File: src/rtl/uart_pkg.sv
// rtl/uart_pkg.sv - shared UART definitions: data width, FSM states, bit-period helper
package uart_pkg;

    localparam int UART_DATA_BITS = 8;

    typedef enum logic [1:0] {
        IDLE  = 2'd0,
        START = 2'd1,
        DATA  = 2'd2,
        STOP  = 2'd3
    } uart_state_t;

    // Clock cycles per serial bit
    function automatic int calc_period(input int clock_freq_hz, input int baud_rate);
        return clock_freq_hz / baud_rate;
    endfunction

endpackage

File: src/rtl/byte_fifo.sv
// rtl/byte_fifo.sv - synchronous FIFO with count-based full/empty
module byte_fifo #(
    parameter int WIDTH = 8,
    parameter int DEPTH = 4
) (
    input  logic             clk,
    input  logic             reset_n,
    input  logic             wr_en,
    input  logic [WIDTH-1:0] wr_data,
    input  logic             rd_en,
    output logic [WIDTH-1:0] rd_data,
    output logic             full,
    output logic             empty
);

    localparam int PW = $clog2(DEPTH);
    localparam logic [PW:0] COUNT_FULL = (PW + 1)'(DEPTH);

    logic [WIDTH-1:0] mem [DEPTH];
    logic [PW-1:0]    wr_ptr;
    logic [PW-1:0]    rd_ptr;
    logic [PW:0]      count;
    logic [PW:0]      count_d;
    logic             wr_ok;
    logic             rd_ok;

    // full is the registered flag, so a write against a full FIFO is refused even when a pop
    // happens in the same cycle
    assign wr_ok   = wr_en & ~full;
    assign rd_ok   = rd_en & ~empty;
    assign empty   = (count == '0);
    assign rd_data = mem[rd_ptr];

    // Next occupancy from the accepted write and pop
    always_comb begin
        count_d = count;
        case ({wr_ok, rd_ok})
            2'b10:   count_d = count + (PW + 1)'(1);
            2'b01:   count_d = count - (PW + 1)'(1);
            default: count_d = count;
        endcase
    end

    // Pointers, occupancy and full flag
    always_ff @(posedge clk) begin
        if (!reset_n) begin
            wr_ptr <= '0;
            rd_ptr <= '0;
            count  <= '0;
            full   <= 1'b0;
        end else begin
            if (wr_ok) wr_ptr <= wr_ptr + PW'(1);
            if (rd_ok) rd_ptr <= rd_ptr + PW'(1);
            count <= count_d;
            full  <= (count_d == COUNT_FULL);
        end
    end

    // Storage array; contents are don't-care while empty, so it needs no reset
    always_ff @(posedge clk) begin
        if (wr_ok) mem[wr_ptr] <= wr_data;
    end

endmodule

File: src/rtl/uart_tx.sv
// rtl/uart_tx.sv - 8N1 UART transmitter with a small byte FIFO ahead of the shifter
module uart_tx
    import uart_pkg::*;
#(
    parameter int PERIOD     = calc_period(12_000_000, 9600),
    parameter int FIFO_DEPTH = 4
) (
    input  logic       clk,
    input  logic       reset_n,
    input  logic [7:0] in_byte,
    input  logic       latch,
    output logic       full,
    output logic       overflow,
    output logic       busy,
    output logic       TX
);

    localparam int                CW       = (PERIOD > 1) ? $clog2(PERIOD) : 1;
    localparam logic [CW-1:0]     CNT_LOAD = CW'(PERIOD - 1);
    localparam logic [2:0]        LAST_IDX = 3'(UART_DATA_BITS - 1);

    uart_state_t                  state_q, state_d;
    logic [CW-1:0]                cnt_q, cnt_d;
    logic [2:0]                   idx_q, idx_d;
    logic [UART_DATA_BITS-1:0]    shift_q, shift_d;
    logic                         tx_d;
    logic                         busy_d;
    logic                         pop;
    logic                         fifo_empty;
    logic [UART_DATA_BITS-1:0]    fifo_head;

    byte_fifo #(
        .WIDTH (UART_DATA_BITS),
        .DEPTH (FIFO_DEPTH)
    ) u_fifo (
        .clk     (clk),
        .reset_n (reset_n),
        .wr_en   (latch),
        .wr_data (in_byte),
        .rd_en   (pop),
        .rd_data (fifo_head),
        .full    (full),
        .empty   (fifo_empty)
    );

    // Next state, counters, shifter and pop; TX and busy follow the current state one cycle later
    always_comb begin
        state_d = state_q;
        cnt_d   = cnt_q;
        idx_d   = idx_q;
        shift_d = shift_q;
        pop     = 1'b0;
        if (cnt_q != '0) cnt_d = cnt_q - CW'(1);
        case (state_q)
            IDLE: begin
                if (!fifo_empty) begin
                    pop     = 1'b1;
                    shift_d = fifo_head;
                    cnt_d   = CNT_LOAD;
                    state_d = START;
                end
            end
            START: begin
                if (cnt_q == '0) begin
                    cnt_d   = CNT_LOAD;
                    idx_d   = '0;
                    state_d = DATA;
                end
            end
            DATA: begin
                if (cnt_q == '0) begin
                    shift_d = shift_q >> 1;
                    cnt_d   = CNT_LOAD;
                    if (idx_q == LAST_IDX) begin
                        state_d = STOP;
                    end else begin
                        idx_d = idx_q + 3'd1;
                    end
                end
            end
            STOP: begin
                if (cnt_q == '0) begin
                    if (!fifo_empty) begin
                        pop     = 1'b1;
                        shift_d = fifo_head;
                        cnt_d   = CNT_LOAD;
                        state_d = START;
                    end else begin
                        state_d = IDLE;
                    end
                end
            end
            default: state_d = IDLE;
        endcase

        case (state_q)
            START:   tx_d = 1'b0;
            DATA:    tx_d = shift_q[0];
            default: tx_d = 1'b1;
        endcase
        busy_d = (state_q != IDLE) | ~fifo_empty;
    end

    // State and output registers; reset aborts any frame and parks the line high
    always_ff @(posedge clk) begin
        if (!reset_n) begin
            state_q  <= IDLE;
            cnt_q    <= '0;
            idx_q    <= '0;
            shift_q  <= '0;
            TX       <= 1'b1;
            busy     <= 1'b0;
            overflow <= 1'b0;
        end else begin
            state_q  <= state_d;
            cnt_q    <= cnt_d;
            idx_q    <= idx_d;
            shift_q  <= shift_d;
            TX       <= tx_d;
            busy     <= busy_d;
            overflow <= latch & full;
        end
    end

endmodule
File: config.mk
export PLATFORM = ihp-sg13g2
export DESIGN_NAME = uart_tx
export DESIGN_NICKNAME = d
export VERILOG_FILES = /design/src/rtl/uart_pkg.sv /design/src/rtl/byte_fifo.sv /design/src/rtl/uart_tx.sv
export SDC_FILE = /design/constraint.sdc
export NUM_CORES = 1
export LEC_CHECK = 0
export BUFFER_PORTS_ARGS = -buffer_cell sg13g2_buf_2
export CORE_ASPECT_RATIO = 1.1
export CORE_UTILIZATION = 57
export CTS_CLUSTER_DIAMETER = 40
export DETAILED_ROUTE_END_ITERATION = 6
export PLACE_DENSITY = 0.79
export SLEW_MARGIN = 20
export SYNTH_ARGS = -nofsm -noshare
export SYNTH_HDL_FRONTEND = slang
export SYNTH_SLANG_ARGS = --single-unit
File: constraint.sdc
create_clock -name clk -period 1.75 [get_ports clk]
set_input_delay 0.35 -clock clk [delete_from_list [all_inputs] [get_ports clk]]
set_output_delay 0.35 -clock clk [all_outputs]
set_load 0.01 [all_outputs]
==> results of run 1 <==
## flip-flops by register name, summed over array words and instances, names as in the netlist, named ones only
signal / flops
u_fifo.rd_ptr: 2
overflow: 1
state_q: 2
TX: 1
cnt_q: 11
u_fifo.full: 1
idx_q: 3
shift_q: 8
u_fifo.count: 3
u_fifo.wr_ptr: 2
u_fifo.mem: 32
busy: 1
## Yosys cell counts (2+ instances only)
cell	instances
xnor2_1	7
inv_1	7
dfrbpq_1	69
buf_1	18
and3_1	3
nand4_1	3
nor3_1	14
nand3_1	10
nand2b_1	8
nor4_1	4
xor2_1	3
nor3_2	2
a21oi_1	11
o21ai_1	25
or4_1	7
a21o_1	5
or3_1	4
mux2_1	43
a221oi_1	2
nor4_2	3
mux4_1	8
nor2b_1	14
buf_4	3
or2_1	2
and2_1	2
nor2_1	28
nand2_1	14
nand3b_1	2
a22oi_1	2
## per-layer routing
layer | global-route usage, % | vias up
Metal5 | 0 | -
Metal4 | 0 | 0
Metal3 | 10.6 | 30
Metal2 | 19.0 | 1152
Metal1 | - | 1372
## worst paths after layout
check | start | end | slack [ps] | depth (start not counted)
hold reg to reg | cnt_q[3] | cnt_q[3] | 310 | 2
setup / recovery | cnt_q[0] | shift_q[2] | 290 | 6
setup reg to reg | cnt_q[0] | shift_q[2] | 290 | 6
hold / removal | latch | overflow | 170 | 2
## worst register-to-register path: stages (launching register included)
cell and delay, ps:
dfrbpq_1 250, or4_1 220, nor4_2 80, a221oi_1 410, buf_2 220, nor2b_1 120, nor3_1 40
## cell type report
type                    count  area (µm²)  share of cell area (%)
inverters                   7        38.1                   0.508
multi-input cells         226        2820                    37.6
repair buffers             39         312                    4.16
tie cells                  69         501                    6.67
flip-flops and latches     69        3380                    45.1
clock buffers              17         392                    5.22
clock inverters            11        59.9                   0.798
## cells by family (layout without fill, tap and decap cells)
logic type	count (synthesis)	after routing	share of synthesized area, %
muxes	51	51	16.9
DFF	69	69	52.6
and+or+nand+nor	120	120	17.9
other	1	69	0.113
buffers and inverters	29	74	3.44
xor gates and xnor gates	10	10	2.26
AOI/OAI and AO/OA	45	45	6.86
## power groups by stage
| stage | Clock, mW | Combinational, mW | Sequential [mW] |
|---|---|---|---|
| global route | 1.24 | 1.43 | 3.06 |
| finish | 1.15 | 1.29 | 3.01 |
| global placement | 0 | 1.24 | 3.02 |
| detailed placement | 0 | 1.28 | 3.04 |
| floorplan | 0 | 1.13 | 2.93 |
| CTS | 1.17 | 1.29 | 3.02 |
## per-stage QoR
step | hold WS (ps) | utilization [%] | cells | instance area [µm²] | setup WS, ps
2_1_floorplan | 266 | - | 393 | 6920 | 395
3_3_place_gp | 282 | 63.8 | 410 | 7050 | 316
3_5_place_dp | 297 | 63.8 | 410 | 7050 | 260
4_1_cts | 160 | 67.9 | 438 | 7500 | 255
5_1_grt | 151 | 67.9 | 438 | 7500 | 153
6_report | 170 | 67.9 | 438 | 7500 | 287
==> impl_metrics.csv, run 1 <==
group,metric,value,unit
global_routing,grt_max_degree,17,
detailed_routing,dr.pass1.iters,4,
detailed_routing,highest_layer,"Metal4",
detailed_routing,wl_metal3,3750,µm
power,power_frac_seq,55.2,%
placed_design,place.gp.congestion,0.464,
logic_synthesis,synth_area_leaders,"dfrbpq_1 53%, mux2_1 12%, mux4_1 4.7%, o21ai_1 3.5%, nor2_1 3.2%",
logic_synthesis,yosys_warnings,1,
sta,setup_viol,0,
clock_network,cts_buffers,17,
global_routing,grt_overflow,0,
global_routing,antenna_found_initial,0,
floorplan,fp.dieArea,0.0199,mm²
clock_network,root_buffer,"buf_4",
worst_setup_path,crit_path_start_kind,"register",
sta,rsz0062_at_grt,"no",
clock_network,cts_resized,0,
sta,tns,0,ps
job,timing.max_cap.violations,0,
sta,hold_viol,0,
detailed_routing,finalWirelength,9520,µm
detailed_routing,wl_metal2,5600,µm
logic_synthesis,mappedNetlistArea,0.00643,mm²
detailed_routing,drt.antenna.violating_nets,0,
detailed_routing,vias,2554,
power,vdd_ir_drop_max,5.92,mV
floorplan,core_area,0.0110,mm²
global_routing,grt_pass1_wl,16100,µm
worst_setup_path,crit_fanout,8,
sta,fin_crit_sh,83.6,%
sta,skew,6.89,ps
power,p_total,5.45,mW
clock_network,clock-sinks,69,
detailed_routing,post-route-drc-count,0,
logic_synthesis,yosysSeqAreaShare,52.6,%
worst_setup_path,crit_buf_inv,1,
logic_synthesis,syn_inst,325,
worst_setup_path,cp.required,1970,ps
layout,drive_above_1_share,8.68,%
global_routing,grt_pass1_vias,2665,
power,internal-power,4.16,mW
detailed_routing,routedWlPerCell,21.7,µm
layout,antennaDiodeCount,0,
hold_path,hold_path_class,"input port to register",
clock_network,cts_tree,"done",
layout,most-common-layout-cells,"69 x dfrbpq_1, 69 x tiehi, 43 x mux2_1, 28 x nor2_1, 25 x o21ai_1",
clock_network,holdBufCountCts,0,
detailed_routing,drt_iter0_markers,132,
power,swShare,23.7,%
power,comb_power_share,23.7,%
power,switchingPower,1.29,mW
placed_design,dp_hpwl,7040,µm
sta,worst_pin_slew,449,ps
sta,relSlewSlack,82.1,%
global_routing,grt_use_total,7.20,%
logic_synthesis,synth_cell_types,31,
floorplan,die_x,136,µm
worst_setup_path,arrival,1680,ps
clock_network,postCtsSetupRepairBufs,0,
logic_synthesis,synthFlopType,"dfrbpq_1",
floorplan,ios,15,
floorplan,start_util,58.2,%
layout,n_fill_cell,513,
logic_synthesis,synth-seq-cells,69,
logic_synthesis,syn_area_per_cell,19.8,µm²
detailed_routing,route.metal4.wl,168,µm
run_status,failed_checks,"fanout limit",
worst_setup_path,crit_family,"simple AND/OR/NAND/NOR gates",
clock_network,clock_latency,340,ps
clock_network,clockBufferDepth,2,
floorplan,rows,29,
placed_design,port_buffers,14,
clock_network,clk_pin_slew_worst_paths,40,ps
sta,max_freq,0.683,GHz
logic_synthesis,synth_top_area_share,52.6,%
floorplan,die_y,146,µm
power,pwr_density_cell,726,mW/mm²
layout,area_delta_synth_final,16.7,%
power,p_leak,266,nW
worst_setup_path,cp_slowest_cell,"a221oi_1",
layout,num-nets-final,440,
detailed_routing,viasPerCell,5.83,
worst_setup_path,max_stage_delay,410,ps
run_status,outcome,"finished, violations left",
sta,drv_slew,0,
clock_network,htreeDepth,4,
worst_setup_path,critical_path_class,"register to register",
sta,period_minus_slack,1460,ps
logic_synthesis,yosys.area.top_type,"dfrbpq_1",
floorplan,tap_cells,0,
worst_setup_path,cp-end-kind,"register",
sta,drv_fanout,1,
worst_setup_path,crit_chain,"or4_1, nor4_2, a221oi_1, buf_2, nor2b_1, nor3_1",
power,clock_power_share,21.2,%
Note: power is estimated with default switching activity, not from simulation.
==> run 2, diff against run 1 <==
--- a/config.mk
+++ b/config.mk
@@ -7,10 +7,10 @@
 export LEC_CHECK = 0
 export BUFFER_PORTS_ARGS = -buffer_cell sg13g2_buf_2
 export CORE_ASPECT_RATIO = 1.1
-export CORE_UTILIZATION = 57
+export CORE_UTILIZATION = 55
 export CTS_CLUSTER_DIAMETER = 40
 export DETAILED_ROUTE_END_ITERATION = 6
-export PLACE_DENSITY = 0.79
+export PLACE_DENSITY = 0.8
 export SLEW_MARGIN = 20
 export SYNTH_ARGS = -nofsm -noshare
 export SYNTH_HDL_FRONTEND = slang
==> constraint.sdc (replaced) <==
create_clock -name clk -period 1.3 [get_ports clk]
set_input_delay 0.26 -clock clk [delete_from_list [all_inputs] [get_ports clk]]
set_output_delay 0.26 -clock clk [all_outputs]
set_load 0.01 [all_outputs]
==> run 2 against run 1 <==
Highest routed layer is now Metal5. The flow still finishes with violations (fanout limit). Setup slack worse by 260 ps. Largest cell class unchanged. Largest power group unchanged. Flip-flop and latch count stayed put. Register-to-register slack worse by 260 ps.
==> impl_metrics.csv, run 2 (synthesis results as in run 1) <==
group,metric,value,unit
floorplan,die_x,138,µm
worst_setup_path,crit_top_cell,"or4_1",
detailed_routing,dr.pass1.iters,4,
sta,tns,0,ps
global_routing,grt_overflow,0,
floorplan,tap_cells,0,
sta,fin_crit_sh,97.9,%
layout,fin_util,69.2,%
floorplan,core_area,0.0113,mm²
layout,largest_reg_flops,32,
placed_design,place_worst_setup_slack,-13.4,ps
floorplan,fp.dieArea,0.0205,mm²
detailed_routing,finalWirelength,9990,µm
placed_design,place.gp.congestion,0.458,
detailed_routing,drt.antenna.violating_nets,0,
placed_design,dp_hpwl,7380,µm
global_routing,grt_pass1_wl,16200,µm
worst_setup_path,r2r_cells,6,
worst_setup_path,cp-end-kind,"register",
worst_setup_path,arrival,1490,ps
clock_network,clockBufferDepth,2,
worst_setup_path,r2r-start,"cnt_q[7]",
floorplan,start_util,57.1,%
worst_setup_path,cp.required,1520,ps
global_routing,antenna_found_initial,0,
clock_network,root_buffer,"buf_4",
detailed_routing,viasPerCell,5.81,
detailed_routing,vias,2654,
sta,rsz0062_at_grt,"yes",
sta,skew,9.02,ps
sta,worst_pin_slew,265,ps
layout,largest_register,"u_fifo.mem",
worst_setup_path,crit_path_start_kind,"register",
hold_path,worstHoldStart,"latch",
sta,relSlewSlack,89.4,%
clock_network,cts_tree,"done",
clock_network,clk_pin_slew_worst_paths,30,ps
detailed_routing,drt_iter0_markers,192,
detailed_routing,routedWlPerCell,21.9,µm
hold_path,hold_path_class,"input port to register",
layout,drive_above_1_share,15.3,%
floorplan,ios,15,
layout,num-nets-final,459,
sta,layout_setup_ws,27.4,ps
floorplan,rows,29,
run_status,outcome,"finished, violations left",
power,pwr_density_cell,969,mW/mm²
sta,drv_fanout,1,
global_routing,grt_pass1_vias,2674,
hold_path,holdPathStages,2,
power,vdd_ir_drop_max,11.7,mV
worst_setup_path,critical_path_class,"register to register",
global_routing,grt_use_total,7.13,%
layout,multi_input_comb_area,0.00292,mm²
sta,drv_slew,0,
clock_network,clock_latency,340,ps
sta,period_minus_slack,1270,ps
clock_network,cts_buffers,17,
power,p_leak,264,nW
worst_setup_path,crit_chain,"or4_1, buf_2, or4_1, nor4_1, o21ai_1, nand3_1",
layout,area_delta_synth_final,21.2,%
sta,max_freq,0.786,GHz
placed_design,port_buffers,14,
global_routing,grt_max_degree,17,
detailed_routing,post-route-drc-count,0,
worst_setup_path,worstSetupStartpoint,"cnt_q[7]",
sta,setup_viol,0,
layout,most-common-layout-cells,"69 x tiehi, 68 x dfrbpq_1, 43 x mux2_1, 29 x buf_2, 28 x nor2_1",
job,timing.max_cap.violations,0,
layout,reg_top3,"u_fifo.mem: 32 flops, cnt_q: 11 flops, shift_q: 8 flops",
layout,n_fill_cell,515,
run_status,failed_checks,"fanout limit",
worst_setup_path,cp_slowest_cell,"or4_1",
worst_setup_path,crit_fanout,7,
layout,antennaDiodeCount,0,
sta,hold_viol,0,
clock_network,htreeDepth,4,
clock_network,clock-sinks,69,
layout,final_common_cell,"tiehi",
floorplan,die_y,148,µm
layout,regArea,0.00338,mm²
worst_setup_path,max_stage_delay,290,ps
run 2: metal layers:
metal	routed length (µm)	vias up	global-route usage [%]	part of all wire, %
Metal2	5740	1191	20.2	58
Metal5	9	-	0	0.090
Metal4	372	5	0	3.7
Metal3	3860	53	9.79	39
Metal1	-	1405	-	-
run 2: cell type report:
class | instances | share of cell area, %
Clock inverter | 11 | 0.769
Clock buffer | 17 | 5.03
Timing Repair Buffer | 58 | 6.38
Sequential cell | 69 | 43.4
Tie cell | 69 | 6.43
Multi-Input combinational cell | 226 | 37.5
Inverter | 7 | 0.489
run 2: stage by stage:
step | power (mW) | hold WS (ps) | instance area (µm²) | instances
2_1_floorplan | 5.46 | 266 | 6920 | 393
3_3_place_gp | 5.81 | 284 | 7190 | 425
3_5_place_dp | 5.88 | 293 | 7190 | 425
4_1_cts | 7.46 | 78.7 | 7660 | 454
5_1_grt | 7.93 | 55.6 | 7790 | 457
6_report | 7.55 | 82.8 | 7790 | 457
run 2: critical path, delay by kind of cell (launching register included):
| kind | cells | cell delay, ps |
|---|---|---|
| AO/OA/AOI/OAI | 1 | 80 |
| buffers and inverters | 1 | 130 |
| flip-flops | 1 | 180 |
| AND/OR/NAND/NOR | 4 | 750 |
run 2: path summary, 6_finish.rpt:
check | to | slack [ps]
max | u_fifo.count[0] | 30
min | overflow | 80
max reg2reg | u_fifo.count[0] | 30
min reg2reg | overflow | 300
run 2: repair_timing:
item / in CTS / in global routing
hold buffers: 0 / 0
gates resized for setup: 2 / 22
endpoints found under the setup margin: 4 / 26
setup buffers: 1 / 3
pin swaps: 2 / 18
run 2: power by group:
group	switching, mW	total [mW]	internal, mW
combinational	0.962	1.99	1.03
clock	0.594	1.55	0.953
sequential	0.262	4.01	3.75
total	1.82	7.55	5.73
==> run 3, diff against run 2 <==
--- a/config.mk
+++ b/config.mk
@@ -5,9 +5,12 @@
 export SDC_FILE = /design/constraint.sdc
 export NUM_CORES = 1
 export LEC_CHECK = 0
+export ABC_AREA = 1
 export BUFFER_PORTS_ARGS = -buffer_cell sg13g2_buf_2
+export CELL_PAD_IN_SITES_DETAIL_PLACEMENT = 1
+export CELL_PAD_IN_SITES_GLOBAL_PLACEMENT = 1
 export CORE_ASPECT_RATIO = 1.1
-export CORE_UTILIZATION = 55
+export CORE_UTILIZATION = 44
 export CTS_CLUSTER_DIAMETER = 40
 export DETAILED_ROUTE_END_ITERATION = 6
 export PLACE_DENSITY = 0.8
==> run 3 against run 2 <==
The flow finishes with violations (fanout limit, setup timing). Sequential power increased by 6.5%. Area after synthesis decreased by 8.4%. Final area decreased by 6.7%. Fmax decreased by 9.9%. Clock skew decreased by 1.9 ps. Utilization decreased by 13 points. Hold slack got worse by 6.5 ps. Register-to-register slack got worse by 140 ps. Power increased by 8.0%. Via count increased by 5.3%. Global-route usage decreased by 0.050 points. Setup slack got worse by 140 ps.
==> impl_metrics.csv, run 3 <==
group,metric,value,unit
run_status,outcome,"finished, violations left",
run_status,failed_checks,"fanout limit, setup timing",
logic_synthesis,yosys.area.top_type,"dfrbpq_1",
clock_network,clock-sinks,69,
sta,tns,-761,ps
detailed_routing,finalWirelength,11000,µm
layout,largest_reg_flops,32,
floorplan,tap_cells,0,
detailed_routing,post-route-drc-count,0,
power,vdd_ir_drop_max,16.2,mV
logic_synthesis,yosysMostFrequentCell,"dfrbpq_1",
sta,skew,7.14,ps
detailed_routing,wl_metal3,4060,µm
sta,drv_fanout,1,
worst_setup_path,max_stage_delay,190,ps
sta,period_minus_slack,1410,ps
logic_synthesis,synth_cell_types,24,
detailed_routing,drt.antenna.violating_nets,0,
logic_synthesis,synth_top_area_share,57.4,%
sta,relSlewSlack,91.6,%
clock_network,root_buffer,"buf_4",
placed_design,place_inst,477,
layout,regArea,0.00339,mm²
detailed_routing,wl_metal2,6580,µm
placed_design,port_buffers,14,
worst_setup_path,crit_family,"simple AND/OR/NAND/NOR gates",
floorplan,rows,31,
logic_synthesis,synthTopCellsByCount,"69 x dfrbpq_1, 65 x o21ai_1, 52 x nand2_1, 41 x inv_1, 32 x a21oi_1",
clock_network,clk_pin_slew_worst_paths,40,ps
placed_design,placed_area,0.00672,mm²
global_routing,grt_pass1_wl,17900,µm
logic_synthesis,synth-seq-cells,69,
logic_synthesis,synth_area_leaders,"dfrbpq_1 57%, o21ai_1 10%, nand2_1 6.4%, a21oi_1 4.9%, inv_1 3.8%",
detailed_routing,viasPerCell,5.43,
placed_design,place.gp.congestion,0.454,
logic_synthesis,synthFlopType,"dfrbpq_1",
worst_setup_path,crit_buf_inv,0,
layout,fin_area,0.00727,mm²
clock_network,htreeDepth,4,
layout,reg_top3,"u_fifo.mem: 32 flops, cnt_q: 11 flops, shift_q: 8 flops",
layout,final_cells,515,
power,p_leak,324,nW
global_routing,grt_overflow,0,
worst_setup_path,cp.required,1520,ps
layout,largest_register,"u_fifo.mem",
sta,setup_viol,14,
placed_design,dp_hpwl,7980,µm
worst_setup_path,critical_path_class,"register to register",
global_routing,antenna_found_initial,0,
layout,multi_input_comb_area,0.00218,mm²
logic_synthesis,syn_area_per_cell,15.8,µm²
hold_path,hold_path_class,"input port to register",
clock_network,cts_buffers,17,
floorplan,start_util,45.7,%
detailed_routing,route.metal4.wl,343,µm
sta,layout_setup_ws,-112,ps
layout,most-common-layout-cells,"69 x tiehi, 65 x dfrbpq_1, 65 x o21ai_1, 49 x nand2_1, 48 x inv_1",
global_routing,grt_max_degree,17,
layout,antennaDiodeCount,0,
job,timing.max_cap.violations,0,
sta,worst_pin_slew,211,ps
logic_synthesis,yosys_warnings,1,
logic_synthesis,mappedNetlistArea,0.00589,mm²
sta,drv_slew,0,
floorplan,ios,15,
floorplan,fp.dieArea,0.0227,mm²
clock_network,clock_latency,340,ps
logic_synthesis,syn_inst,373,
worst_setup_path,arrival,1630,ps
detailed_routing,drt_iter0_markers,129,
floorplan,die_x,145,µm
layout,final_common_cell,"tiehi",
clock_network,clockBufferDepth,2,
worst_setup_path,crit_path_start_kind,"register",
sta,fin_hold_ws,76.3,ps
detailed_routing,dr.pass1.iters,4,
layout,num-nets-final,513,
global_routing,grt_pass1_vias,2910,
worst_setup_path,crit_top_cell,"nand2_2",
clock_network,cts_tree,"done",
sta,max_freq,0.708,GHz
layout,area_delta_synth_final,23.4,%
floorplan,die_y,156,µm
floorplan,core_area,0.0129,mm²
sta,rsz0062_at_grt,"yes",
worst_setup_path,crit_fanout,4,
detailed_routing,vias,2794,
worst_setup_path,cp_slowest_cell,"dfrbpq_2",
layout,drive_above_1_share,10.9,%
power,pwr_density_cell,1120,mW/mm²
logic_synthesis,yosysSeqAreaShare,57.4,%
layout,fin_util,56.4,%
detailed_routing,routedWlPerCell,21.3,µm
layout,n_fill_cell,934,
sta,hold_viol,0,
worst_setup_path,crit_chain,"nor2_2, nand4_1, nor3_2, nand3_1, nand2_2, nand2_2, nand2_1, nand2_2, xnor2_1, nand3_1, nor2b_1",
sta,fin_crit_sh,109,%
global_routing,grt_use_total,7.08,%
worst_setup_path,cp-end-kind,"register",
## run 3: cell count changes in the layout (fill, tap and decap cells not counted), moves of 8 or more
cell,delta
nand2b_1,+8
mux4_1,-8
a21oi_1,+22
nand3_1,+9
mux2_1,-43
inv_1,+30
buf_1,+16
buf_2,-14
nand2_1,+35
o21ai_1,+40
## run 3: worst paths after layout
path | startpoint | to | slack, ps | cells past startpoint
worst max-delay path | cnt_q[0] | u_fifo.full | -110 | 11
worst min register to register | u_fifo.mem[3][6] | u_fifo.mem[3][6] | 290 | 2
worst max register to register | cnt_q[0] | u_fifo.full | -110 | 11
worst min-delay path | latch | overflow | 80 | 2
## run 3: area by class of cell
| class | count | share of cell area [%] |
|---|---|---|
| clock inverters | 11 | 0.824 |
| repair buffers | 57 | 6.62 |
| multi-input cells | 246 | 30.0 |
| clock buffers | 21 | 5.79 |
| flip-flops and latches | 69 | 46.6 |
| inverters | 42 | 3.32 |
| tie cells | 69 | 6.89 |
## run 3: per-layer routing
metal	share of wire (%)	track usage (%)	up-vias
Metal2	60	20.7	1253
Metal5	0	0	-
Metal4	3.1	0	0
Metal1	-	-	1487
Metal3	37	9.25	54
## run 3: logic make-up after synthesis
| logic type | after synthesis | synth area share [%] |
|---|---|---|
| compound gates | 101 | 15.9 |
| xor+xnor | 3 | 0.739 |
| buf+inv | 57 | 5.97 |
| flops | 69 | 57.4 |
| other cells | 1 | 0.123 |
| simple gates | 142 | 19.9 |
## run 3: timing repair
action | in CTS | in global routing
gates resized for setup | 0 | 9
setup endpoints to repair | 12 | 25
setup buffers | 3 | 4
hold buffers | 0 | 0
pin swaps | 2 | 8
## run 3: where the power goes
group | switching (mW) | internal, mW | total, mW
sequential | 0.293 | 3.98 | 4.27
combinational | 1.31 | 0.939 | 2.25
clock | 0.642 | 0.988 | 1.63
total | 2.24 | 5.91 | 8.15
## run 3: per-stage QoR
| step | setup slack, ps | power (mW) |
|---|---|---|
| 3_5_place_dp | -60.3 | 6.44 |
| 4_1_cts | -64.5 | 8.13 |
| 2_1_floorplan | -119 | 5.72 |
| 3_3_place_gp | 30.2 | 6.32 |
| 5_1_grt | -216 | 8.63 |
| 6_report | -112 | 8.15 |
